<file path="config.mk">
export PLATFORM = asap7
export DESIGN_NAME = crossbar_allocator_flat
export DESIGN_NICKNAME = d
export VERILOG_FILES = /design/src/rtl/crossbar_pkg.sv /design/src/rtl/crossbar_allocator_if.sv /design/src/rtl/rr_arbiter.sv /design/src/rtl/crossbar_allocator.sv /design/src/flat_wrapper.sv
export SDC_FILE = /design/constraint.sdc
export NUM_CORES = 1
export LEC_CHECK = 0
export ABC_AREA = 1
export BUFFER_PORTS_ARGS = -buffer_cell BUFx4_ASAP7_75t_R
export CORE_ASPECT_RATIO = 2
export CORE_MARGIN = 2
export CORE_UTILIZATION = 61
export CORNER = WC
export CTS_CLUSTER_SIZE = 40
export DETAILED_ROUTE_END_ITERATION = 16
export PLACE_DENSITY = 0.82
export RECOVER_POWER = 50
export SLEW_MARGIN = 20
export SYNTH_ARGS = -nofsm -noshare
export SYNTH_HDL_FRONTEND = slang
export SYNTH_SLANG_ARGS = --single-unit
</file>
<file path="constraint.sdc">
# times in ps, capacitances in fF
create_clock -name clk -period 720 [get_ports clk]
set_input_delay 36 -clock clk [delete_from_list [all_inputs] [get_ports clk]]
set_output_delay 36 -clock clk [all_outputs]
set_load 3 [all_outputs]
</file>
<file path="src/rtl/crossbar_pkg.sv">
// Shared types and defaults for the crossbar output allocator.
package crossbar_pkg;

    localparam int unsigned PORTS_DEFAULT   = 4;
    localparam int unsigned TIMEOUT_DEFAULT = 16;

    typedef enum logic {
        ALLOC_IDLE   = 1'b0,
        ALLOC_LOCKED = 1'b1
    } alloc_state_t;

endpackage

</file>
<file path="src/rtl/crossbar_allocator_if.sv">
// Request/grant bundle between the crossbar inputs, outputs and the allocator.
interface crossbar_allocator_if #(
    parameter int unsigned PORTS = crossbar_pkg::PORTS_DEFAULT
);
    localparam int unsigned DEST_W = $clog2(PORTS);

    logic [PORTS-1:0]             req_valid;
    logic [PORTS-1:0][DEST_W-1:0] req_dest;
    logic [PORTS-1:0]             req_last;
    logic [PORTS-1:0]             out_ready;
    logic [PORTS-1:0]             in_ready;
    logic [PORTS-1:0]             out_valid;
    logic [PORTS-1:0][DEST_W-1:0] xbar_dest;
    logic [PORTS-1:0]             xbar_dest_en;
    logic [PORTS-1:0]             lock_o;
    logic [PORTS-1:0]             timeout_o;

    modport master (
        output req_valid, req_dest, req_last, out_ready,
        input  in_ready, out_valid, xbar_dest, xbar_dest_en, lock_o, timeout_o
    );

    modport slave (
        input  req_valid, req_dest, req_last, out_ready,
        output in_ready, out_valid, xbar_dest, xbar_dest_en, lock_o, timeout_o
    );

endinterface

</file>
<file path="src/rtl/rr_arbiter.sv">
// Round-robin pick: first set request scanning cyclically upward from ptr.
module rr_arbiter #(
    parameter int unsigned N     = 4,
    parameter int unsigned IDX_W = $clog2(N)
) (
    input  logic [N-1:0]     req,
    input  logic [IDX_W-1:0] ptr,
    output logic [N-1:0]     gnt_c,
    output logic [IDX_W-1:0] idx_c
);

    always_comb begin : pick
        int unsigned      c;
        logic [IDX_W-1:0] ci;
        logic             found;
        gnt_c = '0;
        idx_c = '0;
        found = 1'b0;
        for (int unsigned k = 0; k < N; k++) begin
            c  = (32'(ptr) + k) % N;
            ci = IDX_W'(c);
            if (!found && req[ci]) begin
                found     = 1'b1;
                gnt_c[ci] = 1'b1;
                idx_c     = ci;
            end
        end
    end

endmodule

</file>
<file path="src/rtl/crossbar_allocator.sv">
// Per-output packet-lock allocator for a PORTS x PORTS crossbar.
// Define CROSSBAR_ALLOC_TIMEOUT_EN to force-release locks stalled for TIMEOUT cycles.
module crossbar_allocator
    import crossbar_pkg::*;
#(
    parameter int unsigned PORTS   = PORTS_DEFAULT,
    parameter int unsigned TIMEOUT = TIMEOUT_DEFAULT
) (
    input  logic               clk,
    input  logic               rst_n,
    crossbar_allocator_if.slave bus
);

    localparam int unsigned DEST_W = $clog2(PORTS);

    alloc_state_t      state_q [PORTS];
    alloc_state_t      state_d [PORTS];
    logic [DEST_W-1:0] owner_q [PORTS];
    logic [DEST_W-1:0] owner_d [PORTS];
    logic [DEST_W-1:0] rr_q    [PORTS];
    logic [DEST_W-1:0] rr_d    [PORTS];

    logic [PORTS-1:0]  busy;
    logic [PORTS-1:0]  xfer;
    logic [PORTS-1:0]  expire;
    logic [PORTS-1:0]  elig    [PORTS];
    logic [PORTS-1:0]  gnt     [PORTS];
    logic [DEST_W-1:0] gidx    [PORTS];

    // An input already holding an output may not compete for another one.
    always_comb begin : busy_elig
        busy = '0;
        xfer = '0;
        for (int unsigned j = 0; j < PORTS; j++) begin
            if (state_q[j] == ALLOC_LOCKED) begin
                busy[owner_q[j]] = 1'b1;
                xfer[j]          = bus.req_valid[owner_q[j]] && bus.out_ready[j];
            end
        end
        for (int unsigned j = 0; j < PORTS; j++) begin
            elig[j] = '0;
            for (int unsigned i = 0; i < PORTS; i++) begin
                elig[j][i] = bus.req_valid[i] && (bus.req_dest[i] == DEST_W'(j)) && !busy[i];
            end
        end
    end

    for (genvar j = 0; j < PORTS; j++) begin : g_arb
        rr_arbiter #(.N(PORTS), .IDX_W(DEST_W)) u_arb (
            .req   (elig[j]),
            .ptr   (rr_q[j]),
            .gnt_c (gnt[j]),
            .idx_c (gidx[j])
        );
    end

`ifdef CROSSBAR_ALLOC_TIMEOUT_EN
    localparam int unsigned CNT_W = $clog2(TIMEOUT + 1);

    logic [CNT_W-1:0] cnt_q [PORTS];
    logic [CNT_W-1:0] cnt_d [PORTS];

    always_comb begin : expire_calc
        for (int unsigned j = 0; j < PORTS; j++) begin
            expire[j] = (state_q[j] == ALLOC_LOCKED) && (cnt_q[j] == CNT_W'(TIMEOUT));
        end
    end

    always_ff @(posedge clk or negedge rst_n) begin : cnt_reg
        if (!rst_n) begin
            for (int unsigned j = 0; j < PORTS; j++) cnt_q[j] <= '0;
        end else begin
            for (int unsigned j = 0; j < PORTS; j++) cnt_q[j] <= cnt_d[j];
        end
    end
`else
    assign expire = '0;
`endif

    assign bus.timeout_o = expire;

    always_comb begin : next_state
        for (int unsigned j = 0; j < PORTS; j++) begin
            state_d[j] = state_q[j];
            owner_d[j] = owner_q[j];
            rr_d[j]    = rr_q[j];
`ifdef CROSSBAR_ALLOC_TIMEOUT_EN
            cnt_d[j]   = '0;
`endif
            unique case (state_q[j])
                ALLOC_IDLE: begin
                    if (|gnt[j]) begin
                        state_d[j] = ALLOC_LOCKED;
                        owner_d[j] = gidx[j];
                        rr_d[j]    = DEST_W'((32'(gidx[j]) + 32'd1) % PORTS);
                    end
                end
                ALLOC_LOCKED: begin
                    // Tail transfer or forced release; req_dest is ignored while locked.
                    if (expire[j] || (xfer[j] && bus.req_last[owner_q[j]])) begin
                        state_d[j] = ALLOC_IDLE;
                    end
`ifdef CROSSBAR_ALLOC_TIMEOUT_EN
                    if (!expire[j] && !xfer[j]) cnt_d[j] = cnt_q[j] + CNT_W'(1);
`endif
                end
                default: state_d[j] = ALLOC_IDLE;
            endcase
        end
    end

    always_ff @(posedge clk or negedge rst_n) begin : state_reg
        if (!rst_n) begin
            for (int unsigned j = 0; j < PORTS; j++) begin
                state_q[j] <= ALLOC_IDLE;
                owner_q[j] <= '0;
                rr_q[j]    <= '0;
            end
        end else begin
            for (int unsigned j = 0; j < PORTS; j++) begin
                state_q[j] <= state_d[j];
                owner_q[j] <= owner_d[j];
                rr_q[j]    <= rr_d[j];
            end
        end
    end

    // Crossbar controls are combinational from the lock registers and live handshakes.
    always_comb begin : xbar_outputs
        bus.in_ready     = '0;
        bus.out_valid    = '0;
        bus.xbar_dest    = '0;
        bus.xbar_dest_en = '0;
        bus.lock_o       = '0;
        for (int unsigned j = 0; j < PORTS; j++) begin
            if (state_q[j] == ALLOC_LOCKED) begin
                bus.xbar_dest_en[owner_q[j]] = 1'b1;
                bus.xbar_dest[owner_q[j]]    = DEST_W'(j);
                bus.in_ready[owner_q[j]]     = bus.out_ready[j];
                bus.out_valid[j]             = bus.req_valid[owner_q[j]];
                bus.lock_o[j]                = 1'b1;
            end
        end
    end

endmodule

</file>
<file path="src/flat_wrapper.sv">
// flat-port wrapper written by rule: the top's interface ports become plain ports
module crossbar_allocator_flat import crossbar_pkg::*;
#(
    parameter int unsigned PORTS   = PORTS_DEFAULT,
    parameter int unsigned TIMEOUT = TIMEOUT_DEFAULT
)
  (clk, rst_n, bus_req_valid, bus_req_dest, bus_req_last, bus_out_ready, bus_in_ready, bus_out_valid, bus_xbar_dest, bus_xbar_dest_en, bus_lock_o, bus_timeout_o);
  crossbar_allocator_if #(.PORTS(PORTS)) bus_i ();
  input  logic clk;
  input  logic rst_n;
  input wire logic [$bits(bus_i.req_valid)-1:0] bus_req_valid;
  input wire logic [$bits(bus_i.req_dest)-1:0] bus_req_dest;
  input wire logic [$bits(bus_i.req_last)-1:0] bus_req_last;
  input wire logic [$bits(bus_i.out_ready)-1:0] bus_out_ready;
  output wire logic [$bits(bus_i.in_ready)-1:0] bus_in_ready;
  output wire logic [$bits(bus_i.out_valid)-1:0] bus_out_valid;
  output wire logic [$bits(bus_i.xbar_dest)-1:0] bus_xbar_dest;
  output wire logic [$bits(bus_i.xbar_dest_en)-1:0] bus_xbar_dest_en;
  output wire logic [$bits(bus_i.lock_o)-1:0] bus_lock_o;
  output wire logic [$bits(bus_i.timeout_o)-1:0] bus_timeout_o;
  assign bus_i.req_valid = bus_req_valid;
  assign bus_i.req_dest = bus_req_dest;
  assign bus_i.req_last = bus_req_last;
  assign bus_i.out_ready = bus_out_ready;
  assign bus_in_ready = bus_i.in_ready;
  assign bus_out_valid = bus_i.out_valid;
  assign bus_xbar_dest = bus_i.xbar_dest;
  assign bus_xbar_dest_en = bus_i.xbar_dest_en;
  assign bus_lock_o = bus_i.lock_o;
  assign bus_timeout_o = bus_i.timeout_o;
  crossbar_allocator #(.PORTS(PORTS), .TIMEOUT(TIMEOUT)) u_core (.clk(clk), .rst_n(rst_n), .bus(bus_i));
endmodule
</file>
==> results of run 1 <==
==> final cells by class <==
type / count / area (µm²) / area share, %
multi-input combinational: 370 / 42.0 / 66.4
tap: 98 / 2.86 / 4.51
sequential: 20 / 7.58 / 12.0
tie: 24 / 1.05 / 1.66
inverter: 73 / 3.81 / 6.01
timing repair buffer: 60 / 5.70 / 9.00
clock buffer: 3 / 0.306 / 0.483
==> sequential cells by signal, summed over array words and instances (netlist names) <==
register / count
u_core.owner_q: 8
u_core.state_q: 4
u_core.rr_q: 8
==> timing repair <==
action,4_1_cts,5_1_grt
hold buffers,2,0
gates resized for setup,0,0
setup endpoints to repair,0,0
endpoints found under the hold margin,20,0
==> worst max-delay path: cells and delay by family, from the launching register on <==
family          cells  cell delay [ps]
simple gates        9              346
buf+inv             2               97
flops               1               89
compound gates      4              118
==> metrics by stage <==
stage	std cells	util, %
2_1_floorplan	509	-
3_3_place_gp	643	70.6
3_5_place_dp	643	70.6
4_1_cts	648	71.1
5_1_grt	648	70.9
6_report	648	70.9
==> layer usage <==
layer / up-vias / global-route usage [%]
M1: 1725 / -
M2: 2374 / 14.7
M3: 232 / 21.5
M4: 59 / 1.59
M5: 2 / 2.60
M6: 2 / 0
M7: - / 0.151
==> logic make-up (layout without fill, tap and decap cells) <==
kind of cell | Yosys count | in the layout | share of synthesized area [%]
and+or+nand+nor | 183 | 183 | 35.6
buffers and inverters | 95 | 136 | 12.1
DFF | 20 | 20 | 13.4
xor gates and xnor gates | 8 | 8 | 2.26
other | 2 | 24 | 0.154
AOI/OAI and AO/OA | 179 | 179 | 36.5
==> placed cells by master (no fill, tap or decap), types with 2 or more instances in the layout <==
cell type	synthesis	final
OAI21x1	72	72
INVx1	61	61
AOI21x1	58	58
NAND2x1	50	51
BUFx4	0	48
NOR2x1	37	39
DFFASRHQNx1	20	20
TIEHIx1	1	20
AO21x1	19	19
AND3x1	17	17
BUFx2	11	14
NAND3x1	13	13
NAND2x2	14	13
NOR2x2	15	13
OR3x1	12	12
AND2x2	11	11
AOI22x1	9	9
NOR3x2	6	6
AO22x1	6	6
XOR2x2	6	6
OA211x2	5	5
OA21x2	5	5
INVx5	4	4
INVx4	4	4
NOR3x1	4	4
TIELOx1	1	4
OAI22x1	3	3
OR4x1	2	2
XNOR2x2	2	2
INVx2	2	2
==> path summary, 6_finish.rpt <==
check | startpoint | end | slack, ps | depth (start not counted)
max | u_core.owner_q[0] | u_core.owner_q[0] | 35 | 15
min | bus_out_ready[1] | u_core.state_q[2] | 12 | 4
max reg2reg | u_core.owner_q[0] | u_core.owner_q[0] | 35 | 15
min reg2reg | u_core.owner_q[1] | u_core.owner_q[1] | 121 | 2
max in group asynchronous | rst_n | u_core.rr_q[1] | 651 | 3
min in group asynchronous | rst_n | u_core.owner_q[3] | 30 | 3
==> results.md, run 1 <==
• **ranking of synthesized cells by area** OAI21x1, DFFASRHQNx1, AOI21x1
• **synthesis-to-layout area growth** 11.6%
• **n_diodes** 0
• **post-route ant nets** 0
• **RePlAce Congestion** 0.617
• **post-route setup TNS** 0 ps
• **CTS H-tree lvls** 1
• **Arr. time, crit path** 737 ps
• **count of different cell masters after synthesis** 38
• **HP Class** in2reg
• **I/O Buffers** 45
• **design area** 63.3 µm²
• **pin count of the biggest net entering global routing** 21
• **FF+latch count, synth** 20
• **total wirelength of the detailed-routed design** 1.28 mm
• **Placement Cell Area** 63.1 µm²
• **die span in x** 10.8 µm
• **asr flop ratio synth** 100%
• **crit-path cells** BUFx2, NAND2x1, NOR2x1, NOR2x2, NAND2x2, OAI21x1, AOI21x1, NOR2x1, NOR2x1, INVx1, NOR2x1, OAI21x1, AOI21x1, NAND2x1, AND2x2
• **Syn. warnings** 1
• **M3 Routed Length** 759 µm
• **post-synthesis instance area** 56.7 µm²
• **drt initial violations** 71
• **number of instances in the synthesized netlist** 487
• **minimum clock period** 685 ps
• **Longest Clk Path Bufs** 2
• **I/O pin count** 50
• **DRC violations left** 0
• **final global-route overflow total** 0
• **RSZ-0062 raised after global routing** false
• **wire length of the first global-routing pass** 2.09 mm
• **Vias/cell** 6.78
• **total number of vias** 4,394
• **CTS sink cnt** 20
• **length of routed wiring on M2** 370 µm
• **max-cap check violation count** 0
• **global routing usage summed across all routing layers** 8.57%
• **post-CTS repair timing setup buffer count** 0
• **Max Transition Viols Final** 0
• **average footprint of a synthesized cell** 0.116 µm²
• **highest routed layer** M7
• **vertical extent of the die** 17.6 µm
• **final-report hold violation count** 0
• **share of final-layout standard cells stronger than drive strength 1** 24.9%
• **router iterations before antenna repair** 4
• **part of the Yosys area used for sequential elements** 13.4%
• **nets** 574
• **CP Class** reg2reg
• **highest net fanout along the worst path** 9
• **most instantiated library cell after synthesis** OAI21x1
• **dominant cell type by area after synthesis** OAI21x1
• **Slew @ Worst Pin** 186 ps
• **total length of routed M4 wires** 87 µm
• **Die ar.** 191 µm²
• **setup ws final** 35.4 ps
• **estimated wirelength of the detail-placed design** 1.13 mm
• **final worst path period share** 95.1%
• **Crit path top cell by count** NOR2x1
• **count of endpoints failing setup in the final report** 0
• **hold slack** 11.7 ps
• **Final Skew** 3.47 ps
• **Slew Limit Headroom** 41.8%
• **fmax** 1460 MHz
• **Required @ worst endpoint** 772 ps
• **clock latency on the worst-skew pair** 76 ps
• **number of CTS-inserted buffers** 3
• **sort of element at the end of the critical path** flop
• **Crit path largest cell delay** 89 ps
• **CP max stage cell** DFFASRHQNx1
• **area inside the core boundary** 89.3 µm²
• **prevailing post-synth register cell** DFFASRHQNx1
• **clock tree root driver cell** BUFx4
• **clk slew on worst S/H paths** 34 ps
• **initial core utilization** 63.5%
• **share of the synthesized area in the top cell type** 14.8%
• **CTS tree** built
• **Layout fillers** 545
• **kind of start point of the critical path** flop
• **DR WL/cell** 1.97 µm
• **cell types with the highest counts after synthesis** OAI21x1, INVx1, AOI21x1
• **worst slack at placement** 48.8 ps
• **count of standard-cell rows** 49
• **status** finished, final reports clean
• **via count of the first global-routing pass** 4,408
Power of run 1 is not shown: default switching activity piles up to over one toggle a cycle in this logic, so the estimate is an artifact.
==> run 2: changes to the inputs <==
--- a/config.mk
+++ b/config.mk
@@ -13,7 +13,7 @@
 export CORNER = WC
 export CTS_CLUSTER_SIZE = 40
 export DETAILED_ROUTE_END_ITERATION = 16
-export PLACE_DENSITY = 0.82
+export PLACE_DENSITY = 0.9
 export RECOVER_POWER = 50
 export SLEW_MARGIN = 20
 export SYNTH_ARGS = -nofsm -noshare
==> run 2 against run 1 <==
Net effect: non-clock buffer count rose by 1; core utilization rose by 0.26 points; wire length rose by 2.3%; highest routed layer is now M5; final cell count rose by 0.31%; flip-flop and latch count did not move; register-to-register slack improved by 12 ps.
==> results.md, run 2 (synthesized netlist as in run 1, its figures left out) <==
• **nets** 575, +0.17%
• **total number of vias** 4,451, +1.3%
• **Slew Limit Headroom** 41.2%, -0.55 points
• **highest net fanout along the worst path** 9, unchanged
• **DRC violations left** 0, unchanged
• **DR WL/cell** 2.01 µm, +2.0%
• **Required @ worst endpoint** 774 ps, +2 ps
• **clk slew on worst S/H paths** 36 ps, +3 ps
• **total wirelength of the detailed-routed design** 1.31 mm, +2.3%
• **post-route ant nets** 0, unchanged
• **Die ar.** 191 µm², unchanged
• **via count of the first global-routing pass** 4,378, -0.68%
• **Reg2Reg Depth** 15, unchanged
• **CTS H-tree lvls** 1, unchanged
• **highest routed layer** M5
• **final global-route overflow total** 0, unchanged
• **RSZ-0062 raised after global routing** false
• **most common cell after layout, fill and taps aside** OAI21x1
• **fmax** 1490 MHz, +1.7%
• **vertical extent of the die** 17.6 µm, unchanged
• **CTS tree** built
• **commonest non-fill, non-tap cells in the layout** OAI21x1, INVx1, AOI21x1, NAND2x1, BUFx4
• **max-cap check violation count** 0, unchanged
• **CTS sink cnt** 20, unchanged
• **clock tree root driver cell** BUFx4
• **status** finished, final reports clean
• **origin of the worst min-delay path** bus_out_ready[1]
• **total length of routed M4 wires** 68 µm, -22%
• **Final Skew** 4.31 ps, +0.831 ps
• **post-route setup TNS** 0 ps, unchanged
• **Vias/cell** 6.85, +0.99%
• **Longest Clk Path Bufs** 2, unchanged
• **count of endpoints failing setup in the final report** 0, unchanged
• **I/O pin count** 50, unchanged
• **sort of element at the end of the critical path** flop
• **pin count of the biggest net entering global routing** 21, unchanged
• **wire length of the first global-routing pass** 2.08 mm, -0.19%
• **number of resized instances in the post-cts repair step** 0, unchanged
• **slack of the worst reg-to-reg path** 47 ps, +12 ps
• **biggest registers after layout** u_core.owner_q: 8 flops, u_core.rr_q: 8 flops, u_core.state_q: 4 flops
• **synthesis-to-layout area growth** 12.1%
• **final-report hold violation count** 0, unchanged
• **initial core utilization** 63.5%, unchanged
• **drt initial violations** 60, -15%
• **share of final-layout standard cells stronger than drive strength 1** 25.2%, +0.27 points
• **length of routed wiring on M2** 352 µm, -4.9%
• **clock latency on the worst-skew pair** 77 ps, about the same
• **minimum clock period** 673 ps, -11.6 ps
• **n_diodes** 0, unchanged
• **die span in x** 10.8 µm, unchanged
• **HP Class** in2reg
• **Slew @ Worst Pin** 188 ps, +1.76 ps
• **global routing usage summed across all routing layers** 8.55%, -0.020 points
• **final worst path period share** 93.5%, -1.6 points
• **estimated wirelength of the detail-placed design** 1.16 mm, +3.2%
• **area inside the core boundary** 89.3 µm², unchanged
• **M3 Routed Length** 812 µm, +7.0%
• **RePlAce Congestion** 0.604, -2.1%
• **router iterations before antenna repair** 4, unchanged
• **WHS Endpoint** u_core.state_q[2]
• **Reg-to-Reg End** u_core.owner_q[0]
• **Max Transition Viols Final** 0, unchanged
• **I/O Buffers** 45, unchanged
• **Arr. time, crit path** 727 ps, -10 ps
• **count of standard-cell rows** 49, unchanged
• **startpoint of the worst-slack reg-to-reg timing path** u_core.owner_q[0]
• **kind of start point of the critical path** flop
• **hold-critical path depth** 4, unchanged
• **CP Class** reg2reg
• **number of CTS-inserted buffers** 3, unchanged
-- run 2: layout make-up --
class                           instances  area [µm²]
Clock buffer                            4       0.481
Fill cell                             465        25.7
Inverter                               73        3.81
Multi-Input combinational cell        370        42.0
Sequential cell                        20        7.58
Tap cell                               98        2.86
Tie cell                               24        1.05
Timing Repair Buffer                   61        5.76
-- run 2: critical path: stages (launching register included) --
cell and delay, ps:
DFFASRHQNx1 90, BUFx2 67, NAND2x1 60, NOR2x2 41, NOR2x2 25, NAND2x2 28
OAI21x1 34, AOI21x1 27, NOR2x1 40, NOR2x1 41, INVx1 32, NOR2x1 31
OAI21x1 24, AOI21x1 34, NAND2x1 34, AND2x2 36
-- run 2: routing by layer --
layer  vias up  track usage [%]
M1        1727                -
M2        2446             13.5
M3         214             22.2
M4          64             1.26
M5           0             3.20
M6           0                0
M7           -                0
-- run 2: metrics by stage --
step           cells  cell area (µm²)  hold WS (ps)  util (%)  worst slack, ps
6_report         650             63.6          8.65      71.2             47.0
5_1_grt          650             63.6          8.25      71.2             24.1
4_1_cts          650             63.7          7.82      71.4             61.7
3_5_place_dp     644             63.1          56.2      70.7             65.0
3_3_place_gp     644             63.1          55.5      70.7             78.2
2_1_floorplan    509             57.7          7.75         -              114
-- run 2: how the worst max path moves through the flow --
stage	start	end	slack (ps)
floorplan	u_core.owner_q[7]	u_core.owner_q[0]	114
global placement	u_core.state_q[2]	u_core.owner_q[0]	78
detailed placement	u_core.state_q[2]	u_core.owner_q[5]	65
CTS	u_core.owner_q[7]	u_core.owner_q[0]	62
global route	u_core.owner_q[0]	u_core.owner_q[0]	24
finish	u_core.owner_q[0]	u_core.owner_q[0]	47
-- run 2: timing repair --
| action | CTS | global route |
|---|---|---|
| setup buffers | 0 | 0 |
| hold buffers | 2 | 0 |
| endpoints found under the hold margin | 20 | 0 |
Power of run 2 is left out for the same reason.
==> run 3: changes to the inputs <==
--- a/config.mk
+++ b/config.mk
@@ -9,11 +9,11 @@
 export BUFFER_PORTS_ARGS = -buffer_cell BUFx4_ASAP7_75t_R
 export CORE_ASPECT_RATIO = 2
 export CORE_MARGIN = 2
-export CORE_UTILIZATION = 61
+export CORE_UTILIZATION = 65
 export CORNER = WC
 export CTS_CLUSTER_SIZE = 40
 export DETAILED_ROUTE_END_ITERATION = 16
-export PLACE_DENSITY = 0.9
+export PLACE_DENSITY = 0.95
 export RECOVER_POWER = 50
 export SLEW_MARGIN = 20
 export SYNTH_ARGS = -nofsm -noshare
==> constraint.sdc (replaced) <==
# times in ps, capacitances in fF
create_clock -name clk -period 860 [get_ports clk]
set_input_delay 43 -clock clk [delete_from_list [all_inputs] [get_ports clk]]
set_output_delay 43 -clock clk [all_outputs]
set_load 3 [all_outputs]
==> run 3 against run 2 <==
Net effect: critical path depth decreased by 2; core utilization up 2.3 points; flip-flop and latch count unchanged; sequential share of layout area is 0.26 points higher; clock skew grew 0.088 ps; global-route usage up 0.54 points; critical path type unchanged; cell area shrank 2.1%; maximum frequency fell by 11%; non-clock buffer count down 12.
==> results.md, run 3 (synthesized netlist as in run 1, its figures left out) <==
• **estimated wirelength of the detail-placed design** 1.16 mm, -0.35%
• **via count of the first global-routing pass** 4,462, +1.9%
• **clock tree root driver cell** BUFx4
• **wire length of the first global-routing pass** 2.15 mm, +3.5%
• **startpoint of the worst-slack reg-to-reg timing path** u_core.state_q[0]
• **CP max stage cell** DFFASRHQNx1
• **nets** 563, -2.1%
• **global routing usage summed across all routing layers** 9.10%, +0.54 points
• **Die ar.** 183 µm², -4.4%
• **Max Transition Viols Final** 0, unchanged
• **RePlAce Congestion** 0.623, +3.2%
• **post-CTS repair timing setup buffer count** 0, unchanged
• **crit-path cells** INVx1, NAND2x1, NAND2x2, NOR2x2, AOI21x1, OAI21x1, NAND2x2, AOI21x1, NAND2x1, AOI21x1, OAI21x1, AND2x2, NOR2x2
• **fmax** 1320 MHz, -11%
• **vertical extent of the die** 17.2 µm, -2.4%
• **Slew Limit Headroom** 30.9%, -10 points
• **Crit path largest cell delay** 172 ps, +82 ps
• **post-route ant nets** 0, unchanged
• **WHS Endpoint** u_core.state_q[0]
• **pin count of the biggest net entering global routing** 21, unchanged
• **Arr. time, crit path** 806 ps, +80 ps
• **final-report hold violation count** 0, unchanged
• **CTS H-tree lvls** 1, unchanged
• **highest net fanout along the worst path** 9, unchanged
• **Final Skew** 4.39 ps, +0.0881 ps
• **most common cell after layout, fill and taps aside** OAI21x1
• **HP Class** in2reg
• **area inside the core boundary** 84.7 µm², -5.2%
• **origin of the worst min-delay path** bus_out_ready[3]
• **clk slew on worst S/H paths** 36 ps, about the same
• **router iterations before antenna repair** 4, unchanged
• **Required @ worst endpoint** 910 ps, +137 ps
• **status** finished, final reports clean
• **I/O pin count** 50, unchanged
• **Reg-to-Reg End** u_core.owner_q[5]
• **drt initial violations** 109, +82%
• **initial core utilization** 67.0%, +3.5 points
• **DRC violations left** 0, unchanged
• **I/O Buffers** 45, unchanged
• **post-route setup TNS** 0 ps, unchanged
• **number of CTS-inserted buffers** 3, unchanged
• **Reg2Reg Depth** 13, -2
• **CTS sink cnt** 20, unchanged
• **minimum clock period** 756 ps, +82.9 ps
• **count of endpoints failing setup in the final report** 0, unchanged
• **CTS tree** built
• **n_diodes** 0, unchanged
• **Longest Clk Path Bufs** 2, unchanged
• **max-cap check violation count** 0, unchanged
• **Slew @ Worst Pin** 221 ps, +32.9 ps
• **final worst path period share** 87.9%, -5.6 points
• **slack of the worst reg-to-reg path** 104 ps, +57 ps
• **synthesis-to-layout area growth** 9.69%
• **kind of start point of the critical path** flop
• **count of standard-cell rows** 48, -2.0%
• **share of final-layout standard cells stronger than drive strength 1** 22.8%, -2.4 points
• **DR WL/cell** 2.08 µm, +3.1%
• **final global-route overflow total** 0, unchanged
• **commonest non-fill, non-tap cells in the layout** OAI21x1, INVx1, AOI21x1, NAND2x1, BUFx4
• **RSZ-0062 raised after global routing** false
• **sort of element at the end of the critical path** flop
• **total wirelength of the detailed-routed design** 1.32 mm, +0.76%
• **biggest registers after layout** u_core.owner_q: 8 flops, u_core.rr_q: 8 flops, u_core.state_q: 4 flops
• **Crit path top cell by count** AOI21x1
• **CP Class** reg2reg
• **clock latency on the worst-skew pair** 77 ps, about the same
• **total number of vias** 4,407, -0.99%
• **Vias/cell** 6.94, +1.4%
• **die span in x** 10.6 µm, -2.0%
• **hold-critical path depth** 4, unchanged
[run 3: cell count changes in the layout (fill, tap and decap cells not counted), sizes merged]
cell / delta
BUF: -13
[run 3: worst max-delay path, delay by kind of cell, from the launching register on]
family	cells	cell delay, ps
buffers and inverters	1	107
AO/OA/AOI/OAI	5	170
flip-flops	1	172
AND/OR/NAND/NOR	7	275
[run 3: area by class of cell]
class	instances	area, µm²
repair buffers	49	4.88
fillers	456	22.5
multi-input cells	370	42.1
tie cells	24	1.05
flip-flops and latches	20	7.58
well taps	96	2.80
clock buffers	3	0.306
inverters	73	3.51
[run 3: worst max path at each step]
stage	start	end	slack, ps	depth (start not counted)
after floorplan	u_core.owner_q[7]	u_core.owner_q[0]	254	14
after global placement	u_core.owner_q[0]	u_core.owner_q[5]	173	13
after detailed placement	u_core.owner_q[0]	u_core.owner_q[0]	161	14
after CTS	u_core.owner_q[0]	u_core.owner_q[5]	157	13
after global routing	u_core.state_q[3]	u_core.owner_q[5]	74	13
final	u_core.state_q[0]	u_core.owner_q[5]	104	13
[run 3: routing by layer]
layer	up-vias	GRT usage, %	routed length (µm)
M1	1702	-	-
M2	2354	15.0	337
M3	262	22.6	792
M4	83	1.53	103
M5	3	3.65	78
M6	3	0.0348	0
M7	-	0.277	4
[run 3: repair_timing]
item / CTS / global route
gates resized for setup: 0 / 0
endpoints found under the hold margin: 20 / 0
hold buffers: 2 / 0
[run 3: metrics by stage]
step	area [µm²]	hold WS (ps)	instances	utilization (%)	worst slack, ps
3_5_place_dp	62.2	63.7	630	73.4	161
4_1_cts	62.6	15.9	635	74.0	157
5_1_grt	62.2	19.3	635	73.5	74.3
6_report	62.2	17.4	635	73.5	104
2_1_floorplan	57.7	14.8	509	-	254
3_3_place_gp	62.2	63.4	630	73.4	173
Power of run 3 is left out for the same reason.
